<file path="src/rtl/regmap_byte_bridge_if.sv">
// rtl/regmap_byte_bridge_if.sv - byte receive, regmap and response signals of the byte bridge
interface regmap_byte_bridge_if #(
  parameter int ADDR_WIDTH = 4
);
  logic                  i_rx_valid;
  logic [7:0]            i_rx_data;
  logic                  o_rx_ready;
  logic                  o_wren;
  logic [ADDR_WIDTH-1:0] o_addr;
  logic [7:0]            o_wrdata;
  logic                  i_rdvalid;
  logic [7:0]            i_rddata;
  logic                  o_tx_valid;
  logic [7:0]            o_tx_data;
  logic                  i_tx_ready;
  logic                  o_timeout;
  logic                  o_cmd_err;
  logic                  o_overrun;

  modport slave (
    input  i_rx_valid, i_rx_data, i_rdvalid, i_rddata, i_tx_ready,
    output o_rx_ready, o_wren, o_addr, o_wrdata, o_tx_valid, o_tx_data,
           o_timeout, o_cmd_err, o_overrun
  );

  modport master (
    output i_rx_valid, i_rx_data, i_rdvalid, i_rddata, i_tx_ready,
    input  o_rx_ready, o_wren, o_addr, o_wrdata, o_tx_valid, o_tx_data,
           o_timeout, o_cmd_err, o_overrun
  );
endinterface

</file>
<file path="src/rtl/regmap_byte_bridge.sv">
// rtl/regmap_byte_bridge.sv - byte command decoder driving regmap writes and single-byte read responses
module regmap_byte_bridge #(
  parameter int ADDR_WIDTH     = 4,
  parameter int TIMEOUT_CYCLES = 1000,
  parameter int CNT_WIDTH      = 16
) (
  input  logic                 i_clk,
  input  logic                 i_rst_n,
  regmap_byte_bridge_if.slave  bus
);

  typedef enum logic [1:0] {IDLE, WR_DATA, RD_WAIT, TX} state_t;

  localparam bit                   TMO_EN   = (TIMEOUT_CYCLES != 0);
  localparam logic [CNT_WIDTH-1:0] CNT_LAST = CNT_WIDTH'(TIMEOUT_CYCLES - 1);

  state_t                state, next;
  logic                  rx_ready, wren, cmd_err, timeout, overrun, tx_valid;
  logic [ADDR_WIDTH-1:0] addr;
  logic [7:0]            wrdata, tx_data;
  logic [CNT_WIDTH-1:0]  cnt;

  logic accept, bad_cmd, tmo_hit, in_wait;
  logic wren_d, err_d, tmo_d, load_addr, load_wr, load_tx;

  assign accept  = bus.i_rx_valid && rx_ready;
  // Bits between the address field and the R/W flag must be zero.
  assign bad_cmd = (bus.i_rx_data[6:0] >> ADDR_WIDTH) != 7'd0;
  assign in_wait = (state == WR_DATA) || (state == RD_WAIT);
  assign tmo_hit = TMO_EN && (cnt == CNT_LAST);

  always_comb begin
    next      = state;
    wren_d    = 1'b0;
    err_d     = 1'b0;
    tmo_d     = 1'b0;
    load_addr = 1'b0;
    load_wr   = 1'b0;
    load_tx   = 1'b0;
    case (state)
      IDLE: begin
        if (accept) begin
          if (bad_cmd) begin
            err_d = 1'b1;
          end else begin
            load_addr = 1'b1;
            next      = bus.i_rx_data[7] ? WR_DATA : RD_WAIT;
          end
        end
      end
      WR_DATA: begin
        // An arriving data byte beats a timeout in the same cycle.
        if (accept) begin
          load_wr = 1'b1;
          wren_d  = 1'b1;
          next    = IDLE;
        end else if (tmo_hit) begin
          tmo_d = 1'b1;
          next  = IDLE;
        end
      end
      RD_WAIT: begin
        if (bus.i_rdvalid) begin
          load_tx = 1'b1;
          next    = TX;
        end else if (tmo_hit) begin
          tmo_d = 1'b1;
          next  = IDLE;
        end
      end
      TX: begin
        if (bus.i_tx_ready) next = IDLE;
      end
      default: next = IDLE;
    endcase
  end

  always_ff @(posedge i_clk) begin
    if (!i_rst_n) begin
      state    <= IDLE;
      rx_ready <= 1'b1;
      wren     <= 1'b0;
      cmd_err  <= 1'b0;
      timeout  <= 1'b0;
      overrun  <= 1'b0;
      tx_valid <= 1'b0;
      addr     <= '0;
      wrdata   <= 8'd0;
      tx_data  <= 8'd0;
      cnt      <= '0;
    end else begin
      state    <= next;
      rx_ready <= (next == IDLE) || (next == WR_DATA);
      wren     <= wren_d;
      cmd_err  <= err_d;
      timeout  <= tmo_d;
      tx_valid <= (next == TX);
      if (bus.i_rx_valid && !rx_ready) overrun <= 1'b1;
      if (load_addr) addr    <= bus.i_rx_data[ADDR_WIDTH-1:0];
      if (load_wr)   wrdata  <= bus.i_rx_data;
      if (load_tx)   tx_data <= bus.i_rddata;
      // Count only while parked in a waiting state; any entry or accepted byte restarts.
      if (!TMO_EN || !in_wait || (next != state) || accept) cnt <= '0;
      else                                                 cnt <= cnt + 1'b1;
    end
  end

  assign bus.o_rx_ready = rx_ready;
  assign bus.o_wren     = wren;
  assign bus.o_addr     = addr;
  assign bus.o_wrdata   = wrdata;
  assign bus.o_tx_valid = tx_valid;
  assign bus.o_tx_data  = tx_data;
  assign bus.o_timeout  = timeout;
  assign bus.o_cmd_err  = cmd_err;
  assign bus.o_overrun  = overrun;

endmodule
</file>
<file path="src/flat_wrapper.sv">
// flat-port wrapper written by rule: the top's interface ports become plain ports
module regmap_byte_bridge_flat 
#(
  parameter int ADDR_WIDTH     = 4,
  parameter int TIMEOUT_CYCLES = 1000,
  parameter int CNT_WIDTH      = 16
)
  (i_clk, i_rst_n, bus_i_rx_valid, bus_i_rx_data, bus_i_rdvalid, bus_i_rddata, bus_i_tx_ready, bus_o_rx_ready, bus_o_wren, bus_o_addr, bus_o_wrdata, bus_o_tx_valid, bus_o_tx_data, bus_o_timeout, bus_o_cmd_err, bus_o_overrun);
  regmap_byte_bridge_if #(.ADDR_WIDTH(ADDR_WIDTH)) bus_i ();
  input  logic i_clk;
  input  logic i_rst_n;
  input wire logic [$bits(bus_i.i_rx_valid)-1:0] bus_i_rx_valid;
  input wire logic [$bits(bus_i.i_rx_data)-1:0] bus_i_rx_data;
  input wire logic [$bits(bus_i.i_rdvalid)-1:0] bus_i_rdvalid;
  input wire logic [$bits(bus_i.i_rddata)-1:0] bus_i_rddata;
  input wire logic [$bits(bus_i.i_tx_ready)-1:0] bus_i_tx_ready;
  output wire logic [$bits(bus_i.o_rx_ready)-1:0] bus_o_rx_ready;
  output wire logic [$bits(bus_i.o_wren)-1:0] bus_o_wren;
  output wire logic [$bits(bus_i.o_addr)-1:0] bus_o_addr;
  output wire logic [$bits(bus_i.o_wrdata)-1:0] bus_o_wrdata;
  output wire logic [$bits(bus_i.o_tx_valid)-1:0] bus_o_tx_valid;
  output wire logic [$bits(bus_i.o_tx_data)-1:0] bus_o_tx_data;
  output wire logic [$bits(bus_i.o_timeout)-1:0] bus_o_timeout;
  output wire logic [$bits(bus_i.o_cmd_err)-1:0] bus_o_cmd_err;
  output wire logic [$bits(bus_i.o_overrun)-1:0] bus_o_overrun;
  assign bus_i.i_rx_valid = bus_i_rx_valid;
  assign bus_i.i_rx_data = bus_i_rx_data;
  assign bus_i.i_rdvalid = bus_i_rdvalid;
  assign bus_i.i_rddata = bus_i_rddata;
  assign bus_i.i_tx_ready = bus_i_tx_ready;
  assign bus_o_rx_ready = bus_i.o_rx_ready;
  assign bus_o_wren = bus_i.o_wren;
  assign bus_o_addr = bus_i.o_addr;
  assign bus_o_wrdata = bus_i.o_wrdata;
  assign bus_o_tx_valid = bus_i.o_tx_valid;
  assign bus_o_tx_data = bus_i.o_tx_data;
  assign bus_o_timeout = bus_i.o_timeout;
  assign bus_o_cmd_err = bus_i.o_cmd_err;
  assign bus_o_overrun = bus_i.o_overrun;
  regmap_byte_bridge #(.ADDR_WIDTH(ADDR_WIDTH), .TIMEOUT_CYCLES(TIMEOUT_CYCLES), .CNT_WIDTH(CNT_WIDTH)) u_core (.i_clk(i_clk), .i_rst_n(i_rst_n), .bus(bus_i));
endmodule
</file>
<file path="config.mk">
export PLATFORM = asap7
export DESIGN_NAME = regmap_byte_bridge_flat
export DESIGN_NICKNAME = d
export VERILOG_FILES = /design/src/rtl/regmap_byte_bridge_if.sv /design/src/rtl/regmap_byte_bridge.sv /design/src/flat_wrapper.sv
export SDC_FILE = /design/constraint.sdc
export NUM_CORES = 1
export LEC_CHECK = 0
export BUFFER_PORTS_ARGS = -buffer_cell BUFx3_ASAP7_75t_R
export CAP_MARGIN = 20
export CORE_MARGIN = 1.5
export CORE_UTILIZATION = 59
export CORNER = BC
export DETAILED_ROUTE_END_ITERATION = 7
export PLACE_DENSITY = 0.86
export SYNTH_ARGS = -nofsm -noshare
export SYNTH_HDL_FRONTEND = slang
export SYNTH_SLANG_ARGS = --single-unit
</file>
<file path="constraint.sdc">
# times in ps, capacitances in fF
create_clock -name i_clk -period 410 [get_ports i_clk]
set_input_delay 61.5 -clock i_clk [delete_from_list [all_inputs] [get_ports i_clk]]
set_output_delay 61.5 -clock i_clk [all_outputs]
set_load 5 [all_outputs]
</file>
==> flow_metrics.tcl, run 1 <==
set metrics [dict create \
    hold_viol_final 0 \
    required_ps 441 \
    finalCritPeriodShare_pct 53.0 \
    grt_usage_pct 6.19 \
    cpMaxStageDelayCell "DFFHQNx1" \
    slowest_delay_ps 61 \
    worst_ir_drop_vdd_v 0.00197 \
    rsz0062_at_grt "no" \
    grt_overflow 0 \
    crit_chain "OR2x2 -> AO21x1 -> AND3x1 -> AND4x2" \
    final_core_utilization_pct 74.7 \
    crit_path_end_kind "flop" \
    clock-sinks 44 \
    rr_startpoint "u_core.state[0]$_SDFF_PN0_" \
    grt_pass1_wl_um 800 \
    rows 24 \
    synth_compound_area_share_pct 15.1 \
    initial_core_util_pct 63.1 \
    start_kind "flop" \
    cp_num_buf_inv 0 \
    gp_congestion 0.506 \
    synth_nets 230 \
    clock_latency_ps 41 \
    numCtsBuffers 5 \
    preCtsSetupSlack_ps 191 \
    holdPathEnd "u_core.bus.o_rx_ready$_SDFF_PN1_" \
    rr_worst_depth 4 \
    cts_resized 0 \
    worstHoldStart "bus_i_rx_data[7]" \
    port-buffer-count 46 \
    drt-initial-drc-count 51 \
    synth_top_area_share_pct 46.1 \
    layout_common_cells "BUFx3, DFFHQNx1, INVx1, OA211x2, NAND2x1" \
    ys_seq_elements 44 \
    maxSlewHeadroom_pct 66.9 \
    io_pins 47 \
    grt_pass1_vias 1775 \
    clock.fmax_mhz 4600 \
    r2r_slack_ps 193 \
    postLayoutCellArea_um2 32.9 \
    place_inst 293 \
    synth_adder_area_share_pct 0 \
    finalNetCount 273 \
    power-per-cell-area_nw_per_um2 8230 \
    dp_hpwl_um 369 \
    finalMaxSlewViolations 0 \
    cp_top_family "simple AND/OR/NAND/NOR gates" \
    area_growth_syn_to_layout_pct 18.4 \
    hold_buffers 0 \
    path_clk_slew_ps 30 \
    die_area_um2 97.3 \
    min_path_cells 3 \
    synthTopCellsByArea "DFFHQNx1, OA211x2, NAND2x1" \
    tightest_slew_ps 106 \
    dpl_cell_area_um2 32.4 \
    syn-instance-count 209 \
    fin_worst_skew_ps 4.44 \
    via_per_inst 6.58 \
    diodes 0 \
    drt_wl_total_um 486 \
    cts_tree "built" \
    synth.cell_area_um2 27.8 \
    ys_types 24 \
    reg2reg_to "u_core.cnt[4]$_SDFF_PP0_" \
    max_cap_violations 0 \
    fin_setup_tns_ps 0 \
    p_leak_nw 21.5 \
    yosys.area_share.simple_pct 26.7 \
    avgSynthCellArea_um2 0.133 \
    drive_gt1_share_pct 45.2 \
    ant_nets 0 \
    drt_drc_violations_left 0 \
    final_cells 300 \
    fp.coreArea_um2 44.1 \
    first_pass_iters 4 \
    cts_max_path_buffers 2 \
    worst-setup-path-type "reg -> reg" \
    synth_xor_xnor_area_share_pct 3.46 \
    cp.arrival_ps 248 \
    holdCritPathClass "in -> reg" \
    grt_start_max_net_pins 29 \
    h-tree-depth 2 \
    ys_warn_count 1 \
    cts_root_buf "BUFx2" \
    fin_crit_ps 217 \
    status "finished clean" \
    post_cts.repair.setup_buffers 0 \
    path_max_fanout 16 \
    wl_per_cell_um 1.62 \
    synth_top_cell_by_area "DFFHQNx1" \
    timing.final.ws_setup_ps 193 \
    die_y_um 9.87 \
    vias 1975 \
    die_x_um 9.87 \
    ys_seq_area_share_pct 46.1 \
    layout_commonest_cell "BUFx3" \
    setup_viol 0 \
    synth_comb_area_leader "simple AND/OR/NAND/NOR gates" \
]
[flip-flops by register name, summed over array words and instances (netlist names), 2 cells and up]
signal	flops
u_core.state	2
u_core.bus.o_tx_data	8
u_core.bus.o_wrdata	8
u_core.cnt	16
u_core.bus.o_addr	4
[routing by layer]
| layer | vias to the layer above | global-route usage [%] | routed length, um |
|---|---|---|---|
| M7 | - | 0 | 0 |
| M6 | 0 | 0 | 0 |
| M5 | 0 | 2.25 | 22 |
| M4 | 28 | 2.79 | 49 |
| M3 | 121 | 11.1 | 216 |
| M2 | 1030 | 14.2 | 197 |
| M1 | 796 | - | - |
[stage by stage]
step                      total power, W  hold WS [ps]
after global placement          0.000206          48.4
final                           0.000271          36.4
after CTS                       0.000272          36.6
after floorplan                 0.000195          47.0
after global routing            0.000278          35.6
after detailed placement        0.000206          48.9
[worst max path at each step]
stage | start | end | slack [ps] | depth (start not counted)
after CTS | u_core.cnt[0]$_SDFF_PP0_ | u_core.cnt[14]$_SDFF_PP0_ | 195 | 4
final | u_core.state[0]$_SDFF_PN0_ | u_core.cnt[4]$_SDFF_PP0_ | 193 | 4
after detailed placement | bus_i_tx_ready | u_core.cnt[9]$_SDFF_PP0_ | 191 | 5
after global placement | bus_i_tx_ready | u_core.cnt[9]$_SDFF_PP0_ | 192 | 5
after floorplan | u_core.cnt[5]$_SDFF_PP0_ | u_core.cnt[0]$_SDFF_PP0_ | 209 | 5
after global routing | u_core.state[0]$_SDFF_PN0_ | u_core.cnt[4]$_SDFF_PP0_ | 186 | 4
[cell type report]
class	instances	area, um2
clock buffers	5	0.365
clock inverters	2	0.146
fillers	242	11.2
inverters	36	1.57
multi-input cells	119	12.6
flip-flops and latches	44	12.8
well taps	48	1.40
repair buffers	46	4.02
[power breakdown]
group          internal (W)  switching (W)
Combinational     0.0000156      0.0000154
Sequential         0.000166     0.00000254
Clock             0.0000194      0.0000518
Total              0.000201      0.0000697
[kinds of logic after synthesis]
logic type,Yosys count
buf+inv,46
flops,44
xor+xnor,6
simple gates,76
compound gates,37
[synth_stat cells (all sizes together)]
| cell type | count |
|---|---|
| NOR2 | 3 |
| OA211 | 22 |
| AO21 | 2 |
| AND2 | 1 |
| AND4 | 12 |
| OR4 | 8 |
| NAND3 | 1 |
| AND3 | 10 |
| OAI21 | 9 |
| OR5 | 4 |
| INV | 36 |
| NAND2 | 19 |
| OA21 | 4 |
| BUF | 10 |
| XOR2 | 6 |
| DFFHQN | 44 |
| OR3 | 9 |
| OR2 | 9 |
[worst min-delay path, cell delays in order]
cell and delay [ps]:
BUFx3 12, OAI21x1 10, OAI21x1 7
Note: power is estimated with default switching activity, not from simulation.
==> inputs of run 2 (changes only) <==
- CORE_UTILIZATION: 59 -> 49
- PLACE_DENSITY: 0.86 -> 0.77
- clock period: 410 -> 190 ps (I/O delays scaled with it)
==> run 2 against run 1 <==
  * Sequential power grew 120%
  * First-iteration DRC count down 20%
  * Utilization fell by 10 points
  * Final area up 6.7%
  * Largest cell class unchanged
==> flow_metrics.tcl, run 2 (synthesis results as in run 1) <==
set metrics [dict create \
    rsz0062_at_grt "no" \
    crit_path_end_kind "flop" \
    grt_pass1_vias 1837 \
    clock_latency_ps 40 \
    drt_drc_violations_left 0 \
    area_growth_syn_to_layout_pct 26.4 \
    initial_core_util_pct 50.8 \
    die_area_um2 111 \
    place_inst 319 \
    required_ps 231 \
    cp_top_family "simple AND/OR/NAND/NOR gates" \
    path_clk_slew_ps 30 \
    start_kind "flop" \
    fin_worst_skew_ps 3.45 \
    die_x_um 10.5 \
    die_y_um 10.5 \
    dpl_cell_area_um2 34.4 \
    layout_common_cells "BUFx3, DFFHQNx1, INVx1, OA211x2, NAND2x1" \
    crit_start "u_core.cnt[7]$_SDFF_PP0_" \
    finalMaxSlewViolations 0 \
    h-tree-depth 2 \
    largest_register_ffs 16 \
    wl_m2_um 219 \
    drt_wl_total_um 505 \
    cp.arrival_ps 227 \
    grt_start_max_net_pins 28 \
    port-buffer-count 46 \
    wl_per_cell_um 1.54 \
    worst-setup-path-type "reg -> reg" \
    timing.final.ws_setup_ps 3.76 \
    finalNetCount 293 \
    cts_resized 0 \
    cts_tree "built" \
    io_pins 47 \
    drt-initial-drc-count 41 \
    worst_ir_drop_vdd_v 0.00427 \
    dp_hpwl_um 392 \
    gp_congestion 0.501 \
    post_cts.repair.setup_buffers 0 \
    maxSlewHeadroom_pct 80.0 \
    first_pass_iters 4 \
    cts_root_buf "BUFx2" \
    status "finished clean" \
    final_cells 327 \
    setup_viol 0 \
    power-per-cell-area_nw_per_um2 17900 \
    max_cap_violations 0 \
    preCtsSetupSlack_ps 4.84 \
    crit_chain "OR4x2 -> OR5x1 -> OR4x2 -> AND4x2" \
    slowest_delay_ps 47 \
    fin_setup_tns_ps 0 \
    cpMaxStageDelayCell "OR4x2" \
    max_flop_register "u_core.cnt" \
    wl_m3_um 219 \
    fin_crit_ps 186 \
    fp.coreArea_um2 54.7 \
    grt_overflow 0 \
    drive_gt1_share_pct 49.5 \
    grt_pass1_wl_um 829 \
    cp_num_buf_inv 0 \
    vias 2013 \
    wl_m4_um 44 \
    clock-sinks 44 \
    clock.fmax_mhz 5370 \
    ant_nets 0 \
    crit_top_cell "OR4x2" \
    numCtsBuffers 5 \
    postLayoutCellArea_um2 35.2 \
    cts_max_path_buffers 2 \
    holdCritPathClass "in -> reg" \
    rows 27 \
    grt_usage_pct 5.78 \
    tightest_slew_ps 63.9 \
    hold_slack_ps 2.75 \
    rr_startpoint "u_core.cnt[7]$_SDFF_PP0_" \
    via_per_inst 6.16 \
    hold_viol_final 0 \
    p_leak_nw 24.7 \
    diodes 0 \
    worstHoldStart "bus_i_rx_data[7]" \
    path_max_fanout 16 \
    layout_commonest_cell "BUFx3" \
    hold_buffers 0 \
    finalCritPeriodShare_pct 98.0 \
]
-- run 2: cell types whose count changed in the layout (fill, tap and decap cells not counted), sizes merged --
cell,delta
INV,-1
BUF,+22
-- run 2: area by class of cell --
class | count | area [um2]
multi-input cells | 119 | 12.6
flip-flops and latches | 44 | 12.8
fillers | 307 | 19.6
well taps | 54 | 1.57
clock buffers | 7 | 0.671
clock inverters | 1 | 0.0729
repair buffers | 66 | 5.83
inverters | 36 | 1.57
-- run 2: layer usage --
| layer | part of all wire, % | GRT usage (%) | up-vias |
|---|---|---|---|
| M1 | - | - | 837 |
| M2 | 43 | 13.5 | 1041 |
| M3 | 43 | 10.1 | 111 |
| M4 | 8.7 | 2.30 | 24 |
| M5 | 4.2 | 2.38 | 0 |
| M6 | 0 | 0 | 0 |
| M7 | 0 | 0 | - |
-- run 2: power breakdown --
part           internal [W]  leakage (nW)  total (W)  switching (W)
sequential         0.000359          7.21   0.000364     0.00000499
clock             0.0000811         0.538   0.000194       0.000113
combinational     0.0000357          17.0  0.0000698      0.0000340
-- run 2: worst paths after layout --
path,slack [ps],end,cells after the start
worst min-delay path,3,u_core.bus.o_rx_ready$_SDFF_PN1_,3
worst max-delay path,4,u_core.cnt[9]$_SDFF_PP0_,4
worst max register to register,4,u_core.cnt[9]$_SDFF_PP0_,4
worst min register to register,50,u_core.cnt[15]$_SDFF_PP0_,2
-- run 2: metrics by stage --
| step | util, % | total power (W) |
|---|---|---|
| finish | 64.2 | 0.000628 |
| global route | 64.2 | 0.000644 |
| CTS | 64.2 | 0.000632 |
| detailed placement | 62.9 | 0.000448 |
| global placement | 62.9 | 0.000448 |
| floorplan | - | 0.000420 |
-- run 2: worst min-delay path: cells and delay by family --
family | cells | cell delay [ps]
buffers and inverters | 1 | 11
AO/OA/AOI/OAI | 2 | 17
